Note: the PDK is modified. The flow below ran on IHP SG13G2 with a modified .lib file, in which the cells' delays, pin capacitances and power were randomly rescaled. The results are therefore not those of the original IHP SG13G2. The other PDK files (.lef, .gds, wire RC) are unchanged.

$ cat src/rtl/lii_pkg.sv
// Shared LII link definitions: ID width, default packing width, node IDs and
// the routing-match helper used by both directions of the link.
package lii_pkg;

    localparam int LII_ID_W       = 8;
    localparam int LII_PW_DEFAULT = 64;

    typedef logic [LII_ID_W-1:0] lii_id_t;

    // Node IDs assigned on the link; the rx block defaults to the first.
    localparam lii_id_t LII_NODE_KERNEL0 = 8'h00;
    localparam lii_id_t LII_NODE_KERNEL1 = 8'h01;
    localparam lii_id_t LII_NODE_HOST    = 8'hF0;

    typedef struct packed {
        lii_id_t src;
        lii_id_t dst;
    } lii_route_t;

    function automatic logic lii_route_match(
        input lii_route_t route,
        input lii_id_t    node_id,
        input logic       check_src,
        input lii_id_t    src_id
    );
        return (route.dst == node_id) && (!check_src || (route.src == src_id));
    endfunction

endpackage

$ cat src/rtl/lii_sync_fifo.sv
// Single-clock FIFO with wrap-bit pointers; head is read straight from storage.
// Push is ignored when full and pop when empty, so callers may gate loosely.
module lii_sync_fifo #(
    parameter int WIDTH = 16,
    parameter int DEPTH = 4
) (
    input  logic                     clk,
    input  logic                     rst_n,
    input  logic                     push_i,
    input  logic                     pop_i,
    input  logic [WIDTH-1:0]         wdata_i,
    output logic [WIDTH-1:0]         rdata_o,
    output logic                     full_o,
    output logic                     empty_o,
    output logic [$clog2(DEPTH):0]   level_o
);

    localparam int AW = $clog2(DEPTH);
    localparam logic [AW:0] PTR_ONE = (AW+1)'(1);

    logic [WIDTH-1:0] mem_q [DEPTH];
    logic [AW:0]      wr_ptr_q, wr_ptr_d;
    logic [AW:0]      rd_ptr_q, rd_ptr_d;
    logic             do_push, do_pop;

    assign full_o  = (wr_ptr_q[AW-1:0] == rd_ptr_q[AW-1:0]) && (wr_ptr_q[AW] != rd_ptr_q[AW]);
    assign empty_o = (wr_ptr_q == rd_ptr_q);
    assign level_o = wr_ptr_q - rd_ptr_q;
    assign rdata_o = mem_q[rd_ptr_q[AW-1:0]];

    assign do_push = push_i && !full_o;
    assign do_pop  = pop_i && !empty_o;

    always_comb begin
        wr_ptr_d = wr_ptr_q;
        rd_ptr_d = rd_ptr_q;
        if (do_push) wr_ptr_d = wr_ptr_q + PTR_ONE;
        if (do_pop)  rd_ptr_d = rd_ptr_q + PTR_ONE;
    end

    always_ff @(posedge clk or negedge rst_n) begin
        if (!rst_n) begin
            wr_ptr_q <= '0;
            rd_ptr_q <= '0;
        end else begin
            wr_ptr_q <= wr_ptr_d;
            rd_ptr_q <= rd_ptr_d;
        end
    end

    // NOTE: storage is deliberately not reset; empty pointers already mask
    // stale entries, and leaving it unreset lets the array map onto RAM.
    always_ff @(posedge clk) begin
        if (do_push) mem_q[wr_ptr_q[AW-1:0]] <= wdata_i;
    end

endmodule

$ cat src/rtl/lii_rx_unpack.sv
// LII receive unpacker: filters flits by node ID, buffers the low DW payload
// bits and streams them to the kernel with a matching clock-enable.
module lii_rx_unpack
    import lii_pkg::*;
#(
    parameter int      PW        = LII_PW_DEFAULT,
    parameter int      DW        = 16,
    parameter lii_id_t NODE_ID   = LII_NODE_KERNEL0,
    parameter int      DEPTH     = 4,
    parameter int      CHECK_SRC = 0,
    parameter lii_id_t SRC_ID    = 8'h00
) (
    input  logic                       aclk,
    input  logic                       arstn,
    input  logic [PW-1:0]              lii_in_p0_tdata,
    input  logic                       lii_in_p0_tvalid,
    output logic                       lii_in_p0_tready,
    input  logic [LII_ID_W-1:0]        lii_in_p0_src,
    input  logic [LII_ID_W-1:0]        lii_in_p0_dst,
    output logic [DW-1:0]              img_stream_tdata,
    output logic                       img_stream_tvalid,
    input  logic                       img_stream_tready,
    output logic                       ce,
    output logic [15:0]                drop_count,
    output logic [$clog2(DEPTH):0]     fifo_level
);

    logic       ready_en_q;
    logic       fifo_full, fifo_empty;
    logic       accept, match, push, drop, pop;
    logic [15:0] drop_q, drop_d;
    lii_route_t route;

    // Upper flit bits carry nothing for this kernel.
    if (PW > DW) begin : g_unused_hi
        logic unused_tdata_hi;
        assign unused_tdata_hi = ^lii_in_p0_tdata[PW-1:DW];
    end

    // Held low through reset so the upstream link sees no ready until one
    // clean edge after release.
    always_ff @(posedge aclk or negedge arstn) begin
        if (!arstn) ready_en_q <= 1'b0;
        else        ready_en_q <= 1'b1;
    end

    assign lii_in_p0_tready = ready_en_q && !fifo_full;

    assign route  = '{src: lii_in_p0_src, dst: lii_in_p0_dst};
    assign match  = lii_route_match(route, NODE_ID, CHECK_SRC != 0, SRC_ID);
    assign accept = lii_in_p0_tvalid && lii_in_p0_tready;
    assign push   = accept && match;
    assign drop   = accept && !match;
    assign pop    = img_stream_tvalid && img_stream_tready;

    // NOTE: combinational next-state uses blocking '=' with a default first,
    // so every path assigns drop_d and no latch is inferred.
    always_comb begin
        drop_d = drop_q;
        if (drop && (drop_q != 16'hFFFF)) drop_d = drop_q + 16'd1;
    end

    // NOTE: state registers use non-blocking '<=' so all flops update together.
    always_ff @(posedge aclk or negedge arstn) begin
        if (!arstn) drop_q <= 16'h0000;
        else        drop_q <= drop_d;
    end

    lii_sync_fifo #(
        .WIDTH (DW),
        .DEPTH (DEPTH)
    ) u_fifo (
        .clk     (aclk),
        .rst_n   (arstn),
        .push_i  (push),
        .pop_i   (pop),
        .wdata_i (lii_in_p0_tdata[DW-1:0]),
        .rdata_o (img_stream_tdata),
        .full_o  (fifo_full),
        .empty_o (fifo_empty),
        .level_o (fifo_level)
    );

    assign img_stream_tvalid = !fifo_empty;
    assign ce                = !fifo_empty;
    assign drop_count        = drop_q;

endmodule

$ cat config.mk
export PLATFORM = ihp-sg13g2
export DESIGN_NAME = lii_rx_unpack
export DESIGN_NICKNAME = d
export VERILOG_FILES = /design/src/rtl/lii_pkg.sv /design/src/rtl/lii_sync_fifo.sv /design/src/rtl/lii_rx_unpack.sv
export SDC_FILE = /design/constraint.sdc
export NUM_CORES = 1
export LEC_CHECK = 0
export BUFFER_PORTS_ARGS = -buffer_cell sg13g2_buf_2
export CAP_MARGIN = 30
export CORE_MARGIN = 24
export CORE_UTILIZATION = 45
export CTS_BUF_LIST = sg13g2_buf_4 sg13g2_buf_8
export CTS_CLUSTER_SIZE = 7
export DETAILED_ROUTE_END_ITERATION = 10
export GPL_ROUTABILITY_DRIVEN = 1
export LIB_FILES = /design/modified/sg13g2_stdcell_typ_1p20V_25C.lib
export PLACE_DENSITY_LB_ADDON = 0.12
export SKIP_LAST_GASP = 1
export SYNTH_ARGS = -nofsm -noshare
export SYNTH_HDL_FRONTEND = slang
export SYNTH_HIERARCHICAL = 1
export SYNTH_SLANG_ARGS = --single-unit
$ cat constraint.sdc
create_clock -name aclk -period 5.4 [get_ports aclk]
set_input_delay 1.08 -clock aclk [delete_from_list [all_inputs] [get_ports aclk]]
set_output_delay 1.08 -clock aclk [all_outputs]
set_load 0.01 [all_outputs]
$ cat ihp-sg13g2_excerpts/config.mk
# Excerpt of ihp-sg13g2/config.mk
# The design's config.mk overrides what is set with ?=.
export DONT_USE_CELLS += \
sg13g2_lgcp_1 \
sg13g2_sighold \
sg13g2_slgcp_1 \
sg13g2_dfrbp_2
export CORE_MARGIN ?= 17.5
export PLACE_DENSITY ?= 0.65
export MIN_ROUTING_LAYER    ?= Metal2
export MAX_ROUTING_LAYER    ?= Metal5
$ cat ihp-sg13g2_excerpts/tech.lef
# Excerpt of ihp-sg13g2/lef/sg13g2_tech.lef
LAYER Metal2
  TYPE ROUTING ;
  DIRECTION VERTICAL ;
  PITCH 0.48 ;
  WIDTH 0.20 ;
END Metal2
LAYER Metal3
  TYPE ROUTING ;
  DIRECTION HORIZONTAL ;
  PITCH 0.42 ;
  WIDTH 0.20 ;
END Metal3
LAYER Metal4
  TYPE ROUTING ;
  DIRECTION VERTICAL ;
  PITCH 0.48 ;
  WIDTH 0.20 ;
END Metal4
LAYER Metal5
  TYPE ROUTING ;
  DIRECTION HORIZONTAL ;
  PITCH 0.42 ;
  WIDTH 0.20 ;
END Metal5
# Excerpt of ihp-sg13g2/lef/sg13g2_stdcell.lef
SITE CoreSite
  CLASS CORE ;
  SIZE 0.48 BY 3.78 ;
END CoreSite
$ cat ihp-sg13g2_excerpts/setRC.tcl
# Excerpt of ihp-sg13g2/setRC.tcl
# Resistance in kohm and capacitance in pF, per um of wire. Final timing uses extracted values instead.
set_layer_rc -layer Metal2 -resistance 2.53519E-03 -capacitance 1.69121E-04
set_layer_rc -layer Metal3 -resistance 1.54329E-03 -capacitance 1.82832E-04
set_layer_rc -layer Metal4 -resistance 6.31424E-04 -capacitance 1.66454E-04
set_layer_rc -layer Metal5 -resistance 6.84051E-04 -capacitance 8.57431E-05
set_wire_rc -signal -resistance 2.07259E-03 -capacitance 1.73072E-04
set_wire_rc -clock -resistance 2.48603E-03 -capacitance 1.44812E-04
$ cat ihp-sg13g2_excerpts/modified/cells.lib
/* modified .lib (not the original values) */
/* An excerpt, not the whole library; the values are the modified ones that the flow read. It holds,
   for a selection of cell families, the type with the most instances after synthesis (run 1). It
   also covers part of the worst setup path after layout (run 1). Delay tables are given for some
   arcs of that path, cut to the rows and columns near its slews and loads. Where several tables fit
   an arc's edges, the slowest sets its delay; tables that set no delay on this path are left out.
   Further tables are examples, with their first few index points only. Everything else is left out.
   */
/* /design/modified/sg13g2_stdcell_typ_1p20V_25C.lib (modified) */
library (sg13g2_stdcell_typ_1p20V_25C) {
  delay_model : table_lookup;
  capacitive_load_unit (1,pf);
  leakage_power_unit : "1pW";
  time_unit : "1ns";
  voltage_unit : "1V";
  nom_voltage : 1.2;
  power_lut_template (POWER_7x7ds1) {
    variable_1 : input_transition_time;
    variable_2 : total_output_net_capacitance;
  }
  lu_table_template (TIMING_DELAY_7x7ds1) {
    variable_1 : input_net_transition;
    variable_2 : total_output_net_capacitance;
  }
  power_lut_template (passive_POWER_7x1ds1) {
    variable_1 : input_transition_time;
  }
  cell (sg13g2_a21oi_1) {
    area : 9.072;
    cell_leakage_power : 203.769;
    pin (Y) {
      direction : "output";
      function : "!((A1*A2)+B1)";
      max_capacitance : 0.3;
      timing () {
        related_pin : "A1";
        timing_sense : negative_unate;
        timing_type : combinational;
        cell_rise (TIMING_DELAY_7x7ds1) {
          index_1 ("0.0186, 0.0966");
          index_2 ("0.001, 0.0234");
          values ( \
            "0.0788091, 0.300221", \
            "0.122048, 0.354752" \
          );
        }
      }
    }
    pin (A1) {
      direction : "input";
      capacitance : 0.00331531;
    }
    pin (A2) {
      direction : "input";
      capacitance : 0.00335444;
    }
    pin (B1) {
      direction : "input";
      capacitance : 0.00316612;
    }
  }
  cell (sg13g2_and4_1) {
    area : 14.5152;
    cell_leakage_power : 416.231;
    pin (X) {
      direction : "output";
      function : "(A*B*C*D)";
      max_capacitance : 0.3;
      timing () {
        related_pin : "A";
        timing_sense : positive_unate;
        timing_type : combinational;
        cell_rise (TIMING_DELAY_7x7ds1) {
          index_1 ("0.0186, 0.0966, 0.174");
          index_2 ("0.001, 0.0234, 0.039");
          values ( \
            "0.185466, 0.320539, 0.394815", \
            "0.234492, 0.370683, 0.444827", \
            "0.274533, 0.412219, 0.486857" \
          );
        }
      }
    }
    pin (A) {
      direction : "input";
      capacitance : 0.00319919;
    }
    pin (B) {
      direction : "input";
      capacitance : 0.00336932;
    }
    pin (C) {
      direction : "input";
      capacitance : 0.00336311;
    }
    pin (D) {
      direction : "input";
      capacitance : 0.00337385;
    }
  }
  cell (sg13g2_buf_1) {
    area : 7.2576;
    pin (X) {
      direction : "output";
      function : "A";
      max_capacitance : 0.3;
      timing () {
        related_pin : "A";
        timing_sense : positive_unate;
        timing_type : combinational;
        cell_rise (TIMING_DELAY_7x7ds1) {
          index_1 ("0.174, 0.3294, 0.6408");
          index_2 ("0.0234, 0.039, 0.0648, 0.108, 0.18");
          values ( \
            "0.297155, 0.372957, 0.498125, 0.707226, 1.05602", \
            "0.352705, 0.428364, 0.552967, 0.761822, 1.11028", \
            "0.433274, 0.508284, 0.632728, 0.840808, 1.18904" \
          );
        }
      }
    }
    pin (A) {
      direction : "input";
      capacitance : 0.00285187;
    }
  }
  cell (sg13g2_buf_2) {
    area : 9.072;
    pin (X) {
      direction : "output";
      function : "A";
      max_capacitance : 0.6;
      timing () {
        related_pin : "A";
        timing_sense : positive_unate;
        timing_type : combinational;
        cell_fall (TIMING_DELAY_7x7ds1) {
          index_1 ("0.0186, 0.0966");
          index_2 ("0.001, 0.0468");
          values ( \
            "0.106223, 0.213268", \
            "0.169352, 0.278659" \
          );
        }
      }
    }
    pin (A) {
      direction : "input";
      capacitance : 0.00330027;
    }
  }
  cell (sg13g2_buf_8) {
    area : 23.5872;
    cell_leakage_power : 1129.08;
    pin (X) {
      direction : "output";
      function : "A";
      max_capacitance : 2.4;
    }
    pin (A) {
      direction : "input";
      capacitance : 0.0107929;
    }
  }
  cell (sg13g2_dfrbpq_1) {
    area : 48.9888;
    cell_leakage_power : 867.877;
    pin (Q) {
      direction : "output";
      function : "IQ";
      max_capacitance : 0.3;
      timing () {
        related_pin : "CLK";
        timing_sense : non_unate;
        timing_type : rising_edge;
        cell_rise (TIMING_DELAY_7x7ds1) {
          index_1 ("0.0186, 0.0966");
          index_2 ("0.0234, 0.039");
          values ( \
            "0.369999, 0.442336", \
            "0.433702, 0.506234" \
          );
        }
      }
    }
    pin (CLK) {
      direction : "input";
      capacitance : 0.00285277;
      internal_power () {
        rise_power (passive_POWER_7x1ds1) {
          index_1 ("0.0186, 0.0966, 0.174");
          values ( \
            "0.00751182, 0.00724914, 0.00726709" \
          );
        }
      }
    }
    pin (D) {
      direction : "input";
      capacitance : 0.00146221;
    }
    pin (RESET_B) {
      direction : "input";
      capacitance : 0.00523926;
    }
    ff (IQ,IQN) {
      clear : "RESET_B'";
      clocked_on : "CLK";
      next_state : "D";
    }
  }
  cell (sg13g2_inv_1) {
    area : 5.4432;
    cell_leakage_power : 179.559;
    pin (Y) {
      direction : "output";
      function : "!(A)";
      max_capacitance : 0.3;
      timing () {
        related_pin : "A";
        timing_sense : negative_unate;
        timing_type : combinational;
        cell_rise (TIMING_DELAY_7x7ds1) {
          index_1 ("0.0186, 0.0966");
          index_2 ("0.001, 0.0234");
          values ( \
            "0.0353713, 0.146023", \
            "0.0685134, 0.219092" \
          );
        }
      }
    }
    pin (A) {
      direction : "input";
      capacitance : 0.00430117;
    }
  }
  cell (sg13g2_mux2_1) {
    area : 18.144;
    cell_leakage_power : 342.411;
    pin (X) {
      direction : "output";
      function : "(!S*A0)+(S*A1)";
      max_capacitance : 0.3;
      internal_power () {
        related_pin : "S";
        rise_power (POWER_7x7ds1) {
          index_1 ("0.0186, 0.0966, 0.174");
          index_2 ("0.001, 0.0234, 0.039");
          values ( \
            "0.0103475, 0.0107814, 0.0108128", \
            "0.0102434, 0.0106553, 0.0107218", \
            "0.0102078, 0.010539, 0.0106092" \
          );
        }
      }
    }
    pin (A0) {
      direction : "input";
      capacitance : 0.00372594;
    }
    pin (A1) {
      direction : "input";
      capacitance : 0.00386538;
    }
    pin (S) {
      direction : "input";
      capacitance : 0.00676742;
    }
  }
  cell (sg13g2_mux4_1) {
    area : 38.1024;
    pin (X) {
      direction : "output";
      function : "(A0*(!S0*!S1))+(A1*(S0*!S1))+(A2*(!S0*S1))+(A3*(S0*S1))";
      max_capacitance : 0.3;
      timing () {
        related_pin : "S0";
        timing_sense : negative_unate;
        timing_type : combinational;
        when : "(A2 * !A3 * S1)";
        cell_fall (TIMING_DELAY_7x7ds1) {
          index_1 ("0.6408, 1.263, 2.5074");
          index_2 ("0.001, 0.0234");
          values ( \
            "0.52503, 0.64541", \
            "0.645152, 0.766332", \
            "0.812195, 0.935961" \
          );
        }
      }
    }
    pin (A0) {
      direction : "input";
      capacitance : 0.00372842;
    }
    pin (A1) {
      direction : "input";
      capacitance : 0.00369805;
    }
    pin (A2) {
      direction : "input";
      capacitance : 0.00372661;
    }
    pin (A3) {
      direction : "input";
      capacitance : 0.00380937;
    }
    pin (S0) {
      direction : "input";
      capacitance : 0.0110534;
    }
    pin (S1) {
      direction : "input";
      capacitance : 0.00672419;
    }
  }
  cell (sg13g2_nand2_1) {
    area : 7.2576;
    cell_leakage_power : 108.057;
    pin (Y) {
      direction : "output";
      function : "!(A*B)";
      max_capacitance : 0.3;
      timing () {
        related_pin : "A";
        timing_sense : negative_unate;
        timing_type : combinational;
        cell_rise (TIMING_DELAY_7x7ds1) {
          index_1 ("0.0186, 0.0966");
          index_2 ("0.001, 0.0234");
          values ( \
            "0.0308965, 0.11813", \
            "0.0594396, 0.176138" \
          );
        }
      }
    }
    pin (A) {
      direction : "input";
      capacitance : 0.00291479;
    }
    pin (B) {
      direction : "input";
      capacitance : 0.0030079;
    }
  }
  cell (sg13g2_nor2_1) {
    area : 7.2576;
    cell_leakage_power : 171.652;
    pin (Y) {
      direction : "output";
      function : "!(A+B)";
      max_capacitance : 0.3;
      timing () {
        related_pin : "A";
        timing_sense : negative_unate;
        timing_type : combinational;
        cell_rise (TIMING_DELAY_7x7ds1) {
          index_1 ("0.0186, 0.0966");
          index_2 ("0.001, 0.0234, 0.039");
          values ( \
            "0.0541128, 0.223063, 0.338878", \
            "0.0846377, 0.263212, 0.379416" \
          );
        }
      }
    }
    pin (A) {
      direction : "input";
      capacitance : 0.00428736;
    }
    pin (B) {
      direction : "input";
      capacitance : 0.00411587;
    }
  }
  cell (sg13g2_o21ai_1) {
    area : 9.072;
    cell_leakage_power : 265.944;
    pin (Y) {
      direction : "output";
      function : "!((A1+A2)*B1)";
      max_capacitance : 0.3;
      timing () {
        related_pin : "A1";
        timing_sense : negative_unate;
        timing_type : combinational;
        cell_rise (TIMING_DELAY_7x7ds1) {
          index_1 ("0.0186, 0.0966, 0.174");
          index_2 ("0.001, 0.0234");
          values ( \
            "0.0929097, 0.310842", \
            "0.132534, 0.355884", \
            "0.158299, 0.394433" \
          );
        }
      }
    }
    pin (A1) {
      direction : "input";
      capacitance : 0.00492246;
    }
    pin (A2) {
      direction : "input";
      capacitance : 0.00487728;
    }
    pin (B1) {
      direction : "input";
      capacitance : 0.00468606;
    }
  }
  cell (sg13g2_or3_2) {
    area : 14.5152;
    cell_leakage_power : 306.693;
    pin (X) {
      direction : "output";
      function : "(A+B+C)";
      max_capacitance : 0.6;
      timing () {
        related_pin : "A";
        timing_sense : positive_unate;
        timing_type : combinational;
        cell_rise (TIMING_DELAY_7x7ds1) {
          index_1 ("0.0186, 0.0966, 0.174");
          index_2 ("0.001, 0.0468");
          values ( \
            "0.0774474, 0.154051", \
            "0.122975, 0.200313", \
            "0.155593, 0.235041" \
          );
        }
      }
    }
    pin (A) {
      direction : "input";
      capacitance : 0.0035424;
    }
    pin (B) {
      direction : "input";
      capacitance : 0.00345451;
    }
    pin (C) {
      direction : "input";
      capacitance : 0.00328349;
    }
  }
  cell (sg13g2_tiehi) {
    area : 7.2576;
    cell_leakage_power : 128.326;
    pin (L_HI) {
      direction : "output";
      function : "1";
    }
  }
  cell (sg13g2_xnor2_1) {
    area : 14.5152;
    cell_leakage_power : 268.778;
    pin (Y) {
      direction : "output";
      function : "!(A^B)";
      max_capacitance : 0.3;
      timing () {
        related_pin : "A";
        timing_sense : non_unate;
        timing_type : combinational;
        cell_rise (TIMING_DELAY_7x7ds1) {
          index_1 ("0.0186, 0.0966");
          index_2 ("0.001, 0.0234, 0.039");
          values ( \
            "0.0946492, 0.324362, 0.480844", \
            "0.142572, 0.380334, 0.537449" \
          );
        }
      }
      internal_power () {
        related_pin : "B";
        rise_power (POWER_7x7ds1) {
          index_1 ("0.0186, 0.0966");
          index_2 ("0.001, 0.0234");
          values ( \
            "0.00548872, 0.0054659", \
            "0.00525605, 0.00536483" \
          );
        }
      }
    }
    pin (A) {
      direction : "input";
      capacitance : 0.00668993;
    }
    pin (B) {
      direction : "input";
      capacitance : 0.00605509;
    }
  }
}
The following results are with the modified .lib, not the original.
## Use of the excerpt's cells after synthesis (run 1)

Cells by type:

| cell | number | area of all instances (µm²) |
|---|---|---|
| dfrbpq_1 | 87 | 4262.0 |
| mux2_1 | 61 | 1106.8 |
| mux4_1 | 16 | 609.6 |
| xnor2_1 | 15 | 217.7 |
| nand2_1 | 11 | 79.8 |
| nor2_1 | 8 | 58.1 |
| inv_1 | 6 | 32.7 |
| buf_8 | 5 | 117.9 |
| a21oi_1 | 5 | 45.4 |
| and4_1 | 4 | 58.1 |
| buf_1 | 4 | 29.0 |
| o21ai_1 | 3 | 27.2 |
| buf_2 | 2 | 18.1 |
| tiehi | 2 | 14.5 |
| or3_2 | 1 | 14.5 |
| types not in the excerpt (15) | 45 | 575.2 |
| all cells | 275 | 7266.7 |

## Slew, load and delay along the final worst setup path (run 1)

Loads are pin plus wire capacitance. Wire resistance can move a delay away from a plain table lookup.

| start of the path | value |
|---|---|
| path kind | register -> output |
| clock arrival at the launching flip-flop | 0.6986 ns |

Arcs:

| cell | arc | edge in and out | wire delay to the input (ns) | input transition (ns) | output load (pF) | cell delay (ns) | arrival at the output (ns) |
|---|---|---|---|---|---|---|---|
| dfrbpq_1 | CLK to Q | rise to rise | 0.0000 | 0.0754 | 0.0341 | 0.4659 | 1.1645 |
| buf_1 | A to X | rise to rise | 0.0001 | 0.2398 | 0.0643 | 0.5180 | 1.6826 |
| buf_1 | A to X | rise to rise | 0.0012 | 0.4622 | 0.1003 | 0.7572 | 2.4410 |
| mux4_1 | S0 to X | rise to fall | 0.0014 | 0.7143 | 0.0050 | 0.5608 | 3.0032 |
| buf_2 | A to X | fall to fall | 0.0000 | 0.0886 | 0.0133 | 0.1921 | 3.1953 |

| end of the path | value |
|---|---|
| arrival | 3.1955 ns |
| required time | 4.3200 ns |
| path slack | 1.1245 ns |

The following results are with the modified .lib, not the original.
==> impl_metrics.py, run 1 <==
metrics = {
    "run_status": {
        "status": "complete, but fails checks",
        "failed_checks": "max-fanout violations",
    },
    "pwr": {
        "power_frac_comb_pct": 25.7,
        "internal-power_mw": 1.03,
        "power_switching_share_pct": 25.6,
        "p_clk_share_pct": 27.4,
        "pwr-share-seq_pct": 46.9,
        "switching_power_mw": 0.354,
        "vdd_drop_max_v": 0.00250,
        "power.density_nw_per_um2": 159,
        "power.leakage_nw": 967,
    },
    "cells_and_area": {
        "area_delta_synth_final_pct": 20.0,
        "regArea_um2": 4260,
        "multiInputGateArea_um2": 2760,
        "postLayoutCellArea_um2": 8720,
        "fillers": 793,
        "drive_above_1_share_pct": 21.8,
        "final_nets": 512,
        "antenna_cells": 0,
    },
    "yosys": {
        "yosys_warnings": 4,
        "postSynthCellCount": 275,
        "yosys.area.top_type": "dfrbpq_1",
        "synth_seq_cells": 87,
        "synthTopCellsByArea": "dfrbpq_1, mux2_1, mux4_1",
        "syn_area_um2": 7270,
        "ys_types": 30,
        "synth.top_cell.area_share_pct": 58.7,
        "postSynthAreaPerCell_um2": 26.4,
        "yosysSeqAreaShare_pct": 58.7,
    },
    "routing": {
        "wl_per_cell_um": 27.0,
        "drt_wl_total_um": 11800,
        "vias": 2358,
        "vias_per_cell": 5.42,
        "first_pass_iters": 4,
        "drtIter0Drc": 93,
        "drtAntennaViolNets": 0,
        "drc": 0,
    },
    "place": {
        "place_area_um2": 8280,
        "io_buffers": 65,
        "routabilityCongestion": 0.489,
        "dp_hpwl_um": 8930,
    },
    "critical_path": {
        "crit_chain": "buf_1 > buf_1 > mux4_1 > buf_2",
        "required_ns": 4.32,
        "crit_start": "u_fifo/rd_ptr_q[0]",
        "endpoint_kind": "primary output",
        "cp_top_family": "buffers and inverters",
        "slowest_delay_ns": 0.76,
        "worst-path-buf-inv": 3,
        "path_class": "reg -> out",
        "critPathLaunchType": "flop",
        "path_common_cell": "buf_1",
        "rr_startpoint": "u_fifo/wr_ptr_q[2]",
        "crit_path_top_delay_cell": "buf_1",
        "crit_fanout": 8,
        "critical_path_arrival_ns": 3.20,
    },
    "sta": {
        "max_freq_mhz": 234,
        "worst_pin_slew_ns": 0.959,
        "max-slew-margin-rel_pct": 61.7,
        "drv_fanout": 1,
        "rsz0062_at_grt": "false",
        "final.period_utilization_pct": 79.2,
        "fin_crit_ns": 4.28,
        "slew_viol_final": 0,
        "skew_ns": 0.00542,
        "finalSetupViolCount": 0,
        "hold_viol": 0,
        "tns_ns": 0,
    },
    "global_routing": {
        "grt_overflow": 0,
        "grt_pass1_wl_um": 18200,
        "grt_pass1_vias": 2685,
        "antenna_found_initial": 0,
        "grt_max_degree": 17,
        "grt.total_usage_pct": 5.29,
    },
    "worst_hold_path": {
        "hp-class": "reg -> reg",
        "min-delay-start": "u_fifo/wr_ptr_q[2]",
    },
    "clock_network": {
        "cts_root_buffer": "buf_4",
        "clk_pin_slew_ns": 0.08,
        "cts_tree": "done",
        "holdBufCountCts": 0,
        "post_cts_resized": 0,
        "cts_max_level": 4,
        "post-cts-setup-buffers": 0,
        "clk_latency_ns": 0.70,
        "cts_buffers": 17,
        "cts_buffer_depth": 2,
        "clkSinkCount": 87,
    },
    "die": {
        "core_area_um2": 15300,
        "dieWidth_um": 175,
        "io_pins": 122,
        "well_tap_count": 0,
        "rows": 32,
        "die_area_um2": 30700,
        "die_y_um": 175,
        "start_util_pct": 47.4,
    },
    "flow_run": {
        "maxCapViolations": 0,
    },
}
-- registers in the layout, summed over array words and instances (netlist names) --
signal / flops
u_fifo/mem_q: 64
drop_count: 16
u_fifo/rd_ptr_q: 3
u_fifo/wr_ptr_q: 3
ready_en_q: 1
-- path summary, 6_finish.rpt --
path                       cells after the start  slack [ns]             endpoint
max                                            4        1.12  img_stream_tdata[1]
min                                            1        0.55   u_fifo/wr_ptr_q[2]
max reg2reg                                    9        1.57  u_fifo/mem_q[3][10]
min reg2reg                                    1        0.55   u_fifo/wr_ptr_q[2]
max in group asynchronous                      3        3.69   u_fifo/rd_ptr_q[1]
min in group asynchronous                      1        0.70        drop_count[8]
-- synth_stat cells (all sizes together) --
| cell type | number |
|---|---|
| dfrbpq | 87 |
| mux2 | 67 |
| nor2b | 2 |
| nand2 | 11 |
| mux4 | 16 |
| and4 | 5 |
| nand3 | 6 |
| xnor2 | 15 |
| nor2 | 9 |
| nand3b | 1 |
| or3 | 1 |
| buf | 13 |
| and3 | 3 |
| inv | 6 |
| nor4 | 2 |
| nand2b | 2 |
| nand4 | 7 |
| xor2 | 6 |
| a21oi | 7 |
| a21o | 2 |
| tiehi | 2 |
| and2 | 2 |
| o21ai | 3 |
-- layout by cell type, fill, tap and decap left out, drive strengths merged --
cell type  instances
dfrbpq            87
mux4              16
and2               2
xnor2             15
and3               3
or3                1
nor4               2
nand2b             2
a21oi              7
buf              101
a21o               2
and4               5
o21ai              3
mux2              67
nand4              7
nand3              6
nor2               9
nor2b              2
nand3b             1
tiehi             65
inv               15
nand2             11
xor2               6
-- power by group through the flow --
stage | Sequential [mW] | Clock (mW) | Combinational, mW
finish | 0.648 | 0.379 | 0.355
global route | 0.652 | 0.416 | 0.379
CTS | 0.649 | 0.390 | 0.360
detailed placement | 0.663 | 0 | 0.361
global placement | 0.662 | 0 | 0.359
floorplan | 0.659 | 0 | 0.280
-- metal layers --
metal | track usage, % | routed length [µm] | up-vias | share of wire [%]
Metal2 | 12.9 | 6520 | 1024 | 55
Metal5 | 0 | 0 | - | 0
Metal1 | - | - | 1328 | -
Metal4 | 0 | 35 | 0 | 0.30
Metal3 | 8.65 | 5210 | 6 | 44
-- layout make-up --
class / instances / share of cell area, %
flip-flops and latches: 87 / 48.9
multi-input cells: 167 / 31.7
repair buffers: 84 / 8.56
tie cells: 65 / 5.41
clock buffers: 17 / 4.50
clock inverters: 9 / 0.562
inverters: 6 / 0.375
-- cell families after synthesis --
kind of cell    share of synthesized area, %
compound gates                          1.75
xor+xnor                                4.19
buf+inv                                 3.12
flops                                   58.7
mux                                     25.3
other cells                            0.200
simple gates                            6.82
-- worst register-to-register path, stage by stage (launching register included) --
cell	delay (ns)
dfrbpq_1	0.38
xnor2_1	0.65
nor2_1	0.23
nor2b_1	0.17
and4_1	0.39
and2_1	0.25
nand2_1	0.11
nor2_1	0.60
buf_1	0.52
mux2_1	0.33
-- per-stage QoR --
| stage | worst slack, ns | util, % | hold slack (ns) | instances | power [mW] |
|---|---|---|---|---|---|
| detailed placement | 1.27 | 54.0 | 0.519 | 409 | 1.02 |
| CTS | 1.05 | 56.9 | 0.554 | 435 | 1.40 |
| global route | 0.919 | 56.9 | 0.582 | 435 | 1.45 |
| global placement | 1.26 | 54.0 | 0.514 | 409 | 1.02 |
| floorplan | 2.13 | - | 0.488 | 338 | 0.938 |
| finish | 1.12 | 56.9 | 0.554 | 435 | 1.38 |
Note: power is estimated with default switching activity, not from simulation.
==> run 2: changes to the inputs <==
==> constraint.sdc (replaced) <==
create_clock -name aclk -period 3.65 [get_ports aclk]
set_input_delay 0.73 -clock aclk [delete_from_list [all_inputs] [get_ports aclk]]
set_output_delay 0.73 -clock aclk [all_outputs]
set_load 0.01 [all_outputs]
The following results are with the modified .lib, not the original.
==> impl_metrics.py, run 2 (same netlist as run 1, synthesis figures left out) <==
metrics = {
    "place": {
        "dp_slack_ns": 0.291,
        "routabilityCongestion": 0.489,
        "place_area_um2": 8310,
        "io_buffers": 65,
        "dp_hpwl_um": 9030,
    },
    "global_routing": {
        "grt_max_degree": 17,
        "antenna_found_initial": 0,
        "grt_overflow": 0,
        "grt_pass1_wl_um": 18500,
        "grt_pass1_vias": 2657,
        "grt.total_usage_pct": 5.38,
    },
    "run_status": {
        "failed_checks": "max-fanout violations",
        "status": "complete, but fails checks",
    },
    "critical_path": {
        "rr_startpoint": "u_fifo/wr_ptr_q[1]",
        "critPathLaunchType": "flop",
        "crit_fanout": 7,
        "endpoint_kind": "primary output",
        "crit_start": "u_fifo/rd_ptr_q[0]",
        "path_class": "reg -> out",
        "required_ns": 2.92,
        "critical_path_arrival_ns": 2.70,
    },
    "clock_network": {
        "clkSinkCount": 87,
        "post-cts-setup-buffers": 0,
        "clk_latency_ns": 0.69,
        "clk_pin_slew_ns": 0.08,
        "cts_root_buffer": "buf_4",
        "cts_buffers": 17,
        "cts_buffer_depth": 2,
        "cts_max_level": 4,
        "cts_tree": "done",
    },
    "die": {
        "core_area_um2": 15300,
        "die_area_um2": 30700,
        "start_util_pct": 47.4,
        "io_pins": 122,
        "rows": 32,
        "well_tap_count": 0,
        "die_y_um": 175,
        "dieWidth_um": 175,
    },
    "sta": {
        "skew_ns": 0.00389,
        "hold_slack_ns": 0.400,
        "finalSetupViolCount": 0,
        "rsz0062_at_grt": "false",
        "slew_viol_final": 0,
        "fin_crit_ns": 3.43,
        "max_freq_mhz": 292,
        "max-slew-margin-rel_pct": 75.6,
        "worst_pin_slew_ns": 0.612,
        "drv_fanout": 1,
        "final.period_utilization_pct": 93.9,
        "hold_viol": 0,
        "tns_ns": 0,
        "setup_slack_ns": 0.224,
    },
    "cells_and_area": {
        "drive_above_1_share_pct": 23.7,
        "layout_common_cells": "dfrbpq_1, buf_2, tiehi",
        "postLayoutCellArea_um2": 8770,
        "final_nets": 515,
        "antenna_cells": 0,
        "post-route-util_pct": 57.2,
        "layout_commonest_cell": "dfrbpq_1",
        "area_delta_synth_final_pct": 20.6,
        "largest_reg_flops": 64,
    },
    "flow_run": {
        "maxCapViolations": 0,
    },
    "routing": {
        "wl_per_cell_um": 27.0,
        "first_pass_iters": 4,
        "vias_per_cell": 5.47,
        "drt_wl_total_um": 11800,
        "vias": 2397,
        "drtAntennaViolNets": 0,
        "drc": 0,
        "drtIter0Drc": 64,
    },
    "worst_hold_path": {
        "hp-class": "in -> reg",
        "min-delay-start": "lii_in_p0_tdata[4]",
    },
    "pwr": {
        "power.density_nw_per_um2": 232,
        "power.leakage_nw": 966,
        "vdd_drop_max_v": 0.00273,
    },
}
run 2: cell types whose count changed in the layout (fill, tap and decap cells not counted), sizes merged:
cell  change
buf       +3
run 2: power breakdown:
part	internal (mW)	switching (mW)
logic	0.305	0.221
clock network	0.294	0.258
registers	0.915	0.0391
total	1.51	0.519
run 2: path summary, 6_finish.rpt:
path / slack [ns] / cells after the start / end
max: 0.22 / 4 / img_stream_tdata[5]
min in group asynchronous: 0.42 / 1 / drop_count[9]
min: 0.40 / 2 / u_fifo/mem_q[3][4]
max reg2reg: 0.42 / 10 / u_fifo/mem_q[3][5]
min reg2reg: 0.55 / 1 / u_fifo/wr_ptr_q[2]
max in group asynchronous: 2.33 / 3 / u_fifo/wr_ptr_q[1]
run 2: metal layers:
layer / wire length (µm) / share of wire, % / vias up / global-route usage, %
Metal2: 6670 / 56 / 1049 / 13.5
Metal3: 5100 / 43 / 8 / 8.54
Metal4: 55 / 0.47 / 0 / 0
Metal1: - / - / 1340 / -
Metal5: 0 / 0 / - / 0
run 2: what timing repair did:
item | CTS | global route
endpoints found under the setup margin | 12 | 17
resized for setup | 2 | 4
hold buffers | 0 | 0
gates cloned | 0 | 0
pin swaps | 0 | 1
run 2: worst max-delay path: stages, from the launching register on:
cell and delay, ns:
dfrbpq_1 0.45, buf_1 0.42, buf_4 0.50, mux4_1 0.44, buf_2 0.20
run 2: cell type report:
type | count | area (µm²)
fillers | 776 | 6560
flip-flops and latches | 87 | 4260
multi-input cells | 167 | 2760
repair buffers | 87 | 795
tie cells | 65 | 472
clock buffers | 17 | 392
clock inverters | 9 | 49.0
inverters | 6 | 32.7
run 2: stage by stage:
step / cells / power (mW)
4_1_cts: 438 / 2.06
3_3_place_gp: 412 / 1.51
6_report: 438 / 2.03
3_5_place_dp: 412 / 1.52
2_1_floorplan: 338 / 1.39
5_1_grt: 438 / 2.14
==> run 3: changes to the inputs <==
--- a/config.mk
+++ b/config.mk
@@ -18,5 +18,4 @@
 export SKIP_LAST_GASP = 1
 export SYNTH_ARGS = -nofsm -noshare
 export SYNTH_HDL_FRONTEND = slang
-export SYNTH_HIERARCHICAL = 1
 export SYNTH_SLANG_ARGS = --single-unit
The following results are with the modified .lib, not the original.
==> impl_metrics.py, run 3 <==
metrics = {
    "routing": {
        "vias": 2441,
        "first_pass_iters": 4,
        "drtAntennaViolNets": 0,
        "vias_per_cell": 5.68,
        "drt_wl_total_um": 11800,
        "wl_per_cell_um": 27.5,
        "drc": 0,
        "drtIter0Drc": 66,
    },
    "cells_and_area": {
        "regArea_um2": 4260,
        "antenna_cells": 0,
        "layout_common_cells": "dfrbpq_1, buf_2, mux2_1",
        "largest_reg_flops": 64,
        "fillers": 840,
        "multiInputGateArea_um2": 2740,
        "drive_above_1_share_pct": 21.2,
        "layout_commonest_cell": "dfrbpq_1",
        "area_delta_synth_final_pct": 19.0,
        "final_nets": 507,
    },
    "yosys": {
        "ys_types": 31,
        "synth_ff_type": "dfrbpq_1",
        "synth.top_cell.area_share_pct": 58.4,
        "ys_top_cells_by_count": "dfrbpq_1, mux2_1, mux4_1",
        "yosys.area.top_type": "dfrbpq_1",
        "yosysSeqAreaShare_pct": 58.4,
        "syn_area_um2": 7290,
        "yosys_warnings": 1,
        "synth_seq_cells": 87,
        "synth_most_common_cell": "dfrbpq_1",
        "synthTopCellsByArea": "dfrbpq_1, mux2_1, mux4_1",
        "postSynthAreaPerCell_um2": 26.6,
        "postSynthCellCount": 274,
    },
    "die": {
        "die_y_um": 175,
        "die_area_um2": 30700,
        "rows": 33,
        "io_pins": 122,
        "start_util_pct": 46.0,
        "well_tap_count": 0,
        "core_area_um2": 15900,
        "dieWidth_um": 175,
    },
    "critical_path": {
        "path_common_cell": "buf_2",
        "critical_path_arrival_ns": 2.53,
        "cp_top_family": "buffers and inverters",
        "path_class": "reg -> out",
        "critPathLaunchType": "flop",
        "rr_startpoint": "u_fifo.rd_ptr_q[0]",
        "endpoint_kind": "primary output",
        "rrSetupSlack_ns": 0.77,
        "worst-path-buf-inv": 2,
        "r2r_cells": 7,
        "crit_start": "u_fifo.rd_ptr_q[0]",
        "slowest_delay_ns": 0.61,
        "rr_endpoint": "u_fifo.mem_q[3][15]",
        "crit_fanout": 8,
        "required_ns": 2.92,
        "crit_path_top_delay_cell": "buf_2",
        "crit_chain": "buf_2 > mux4_1 > buf_2",
    },
    "pwr": {
        "power.density_nw_per_um2": 234,
        "power.leakage_nw": 1040,
        "pwr-share-seq_pct": 47.6,
        "power_frac_comb_pct": 24.7,
        "vdd_drop_max_v": 0.00254,
        "power_switching_share_pct": 25.4,
        "internal-power_mw": 1.51,
        "p_clk_share_pct": 27.7,
        "switching_power_mw": 0.515,
    },
    "global_routing": {
        "grt_max_degree": 17,
        "grt_pass1_wl_um": 18700,
        "grt_overflow": 0,
        "grt_pass1_vias": 2787,
        "grt.total_usage_pct": 5.47,
        "antenna_found_initial": 0,
    },
    "flow_run": {
        "maxCapViolations": 0,
    },
    "worst_hold_path": {
        "holdPathEnd": "u_fifo.mem_q[2][9]",
        "hp-class": "in -> reg",
        "min_path_cells": 2,
        "min-delay-start": "lii_in_p0_tdata[9]",
    },
    "place": {
        "dp_slack_ns": 0.505,
        "routabilityCongestion": 0.546,
        "io_buffers": 65,
        "dp_hpwl_um": 8900,
    },
    "sta": {
        "max-slew-margin-rel_pct": 70.2,
        "setup_slack_ns": 0.394,
        "drv_fanout": 1,
        "tns_ns": 0,
        "max_freq_mhz": 307,
        "hold_viol": 0,
        "finalSetupViolCount": 0,
        "slew_viol_final": 0,
        "rsz0062_at_grt": "false",
        "fin_crit_ns": 3.26,
        "final.period_utilization_pct": 89.2,
        "worst_pin_slew_ns": 0.747,
        "skew_ns": 0.0103,
    },
    "clock_network": {
        "clk_latency_ns": 0.69,
        "post-cts-setup-buffers": 0,
        "clkSinkCount": 87,
        "cts_tree": "done",
        "holdBufCountCts": 0,
        "clk_pin_slew_ns": 0.08,
        "cts_buffer_depth": 2,
        "cts_buffers": 17,
        "cts_root_buffer": "buf_4",
        "cts_max_level": 4,
    },
    "run_status": {
        "status": "complete, but fails checks",
        "failed_checks": "max-fanout violations",
    },
}
-- run 3: kinds of logic after synthesis --
kind of cell / count (synthesis) / synth area share [%]
compound gates: 4 / 0.547
xor+xnor: 20 / 3.98
buf+inv: 21 / 3.83
flops: 87 / 58.4
mux: 84 / 25.3
other cells: 1 / 0.0995
simple gates: 57 / 7.81
-- run 3: layout make-up --
type,count,area share (%)
clock buffer,17,4.52
clock inverter,9,0.565
inverter,5,0.314
multi-input combinational,165,31.6
sequential,87,49.1
tie,65,5.44
timing repair buffer,82,8.41
-- run 3: timing repair --
| action | CTS | global route |
|---|---|---|
| endpoints found under the hold margin | 0 | 0 |
| setup endpoints to repair | 8 | 0 |
| gates resized for setup | 1 | 0 |
-- run 3: power groups by stage --
stage / Clock, mW / Combinational (mW) / Sequential [mW]
global route: 0.619 / 0.535 / 0.970
floorplan: 0 / 0.407 / 0.976
CTS: 0.577 / 0.511 / 0.967
finish: 0.561 / 0.501 / 0.966
detailed placement: 0 / 0.515 / 0.988
global placement: 0 / 0.512 / 0.986
-- run 3: worst max path at each step --
stage | endpoint | slack [ns] | depth (start not counted)
floorplan | u_fifo.mem_q[1][10] | 1.0 | 6
global placement | u_fifo.mem_q[1][10] | 0.51 | 7
detailed placement | u_fifo.mem_q[1][7] | 0.50 | 7
CTS | img_stream_tdata[11] | 0.33 | 3
global route | img_stream_tdata[11] | 0.23 | 3
finish | img_stream_tdata[4] | 0.39 | 3
-- run 3: routing by layer --
metal   global-route usage, %  routed length (µm)  up-vias
Metal5                      0                   0        -
Metal4                      0                  44        0
Metal3                   9.53                5710       14
Metal2                   12.6                6090     1103
Metal1                      -                   -     1324
-- run 3: metrics by stage --
stage | hold WS, ns | utilization (%) | cell area [µm²] | cells | power (mW)
2_1_floorplan | 0.497 | - | 7760 | 338 | 1.38
3_3_place_gp | 0.523 | 51.9 | 8230 | 404 | 1.50
3_5_place_dp | 0.527 | 51.9 | 8230 | 404 | 1.50
4_1_cts | 0.375 | 54.7 | 8670 | 430 | 2.05
5_1_grt | 0.349 | 54.7 | 8670 | 430 | 2.12
6_report | 0.398 | 54.7 | 8670 | 430 | 2.03
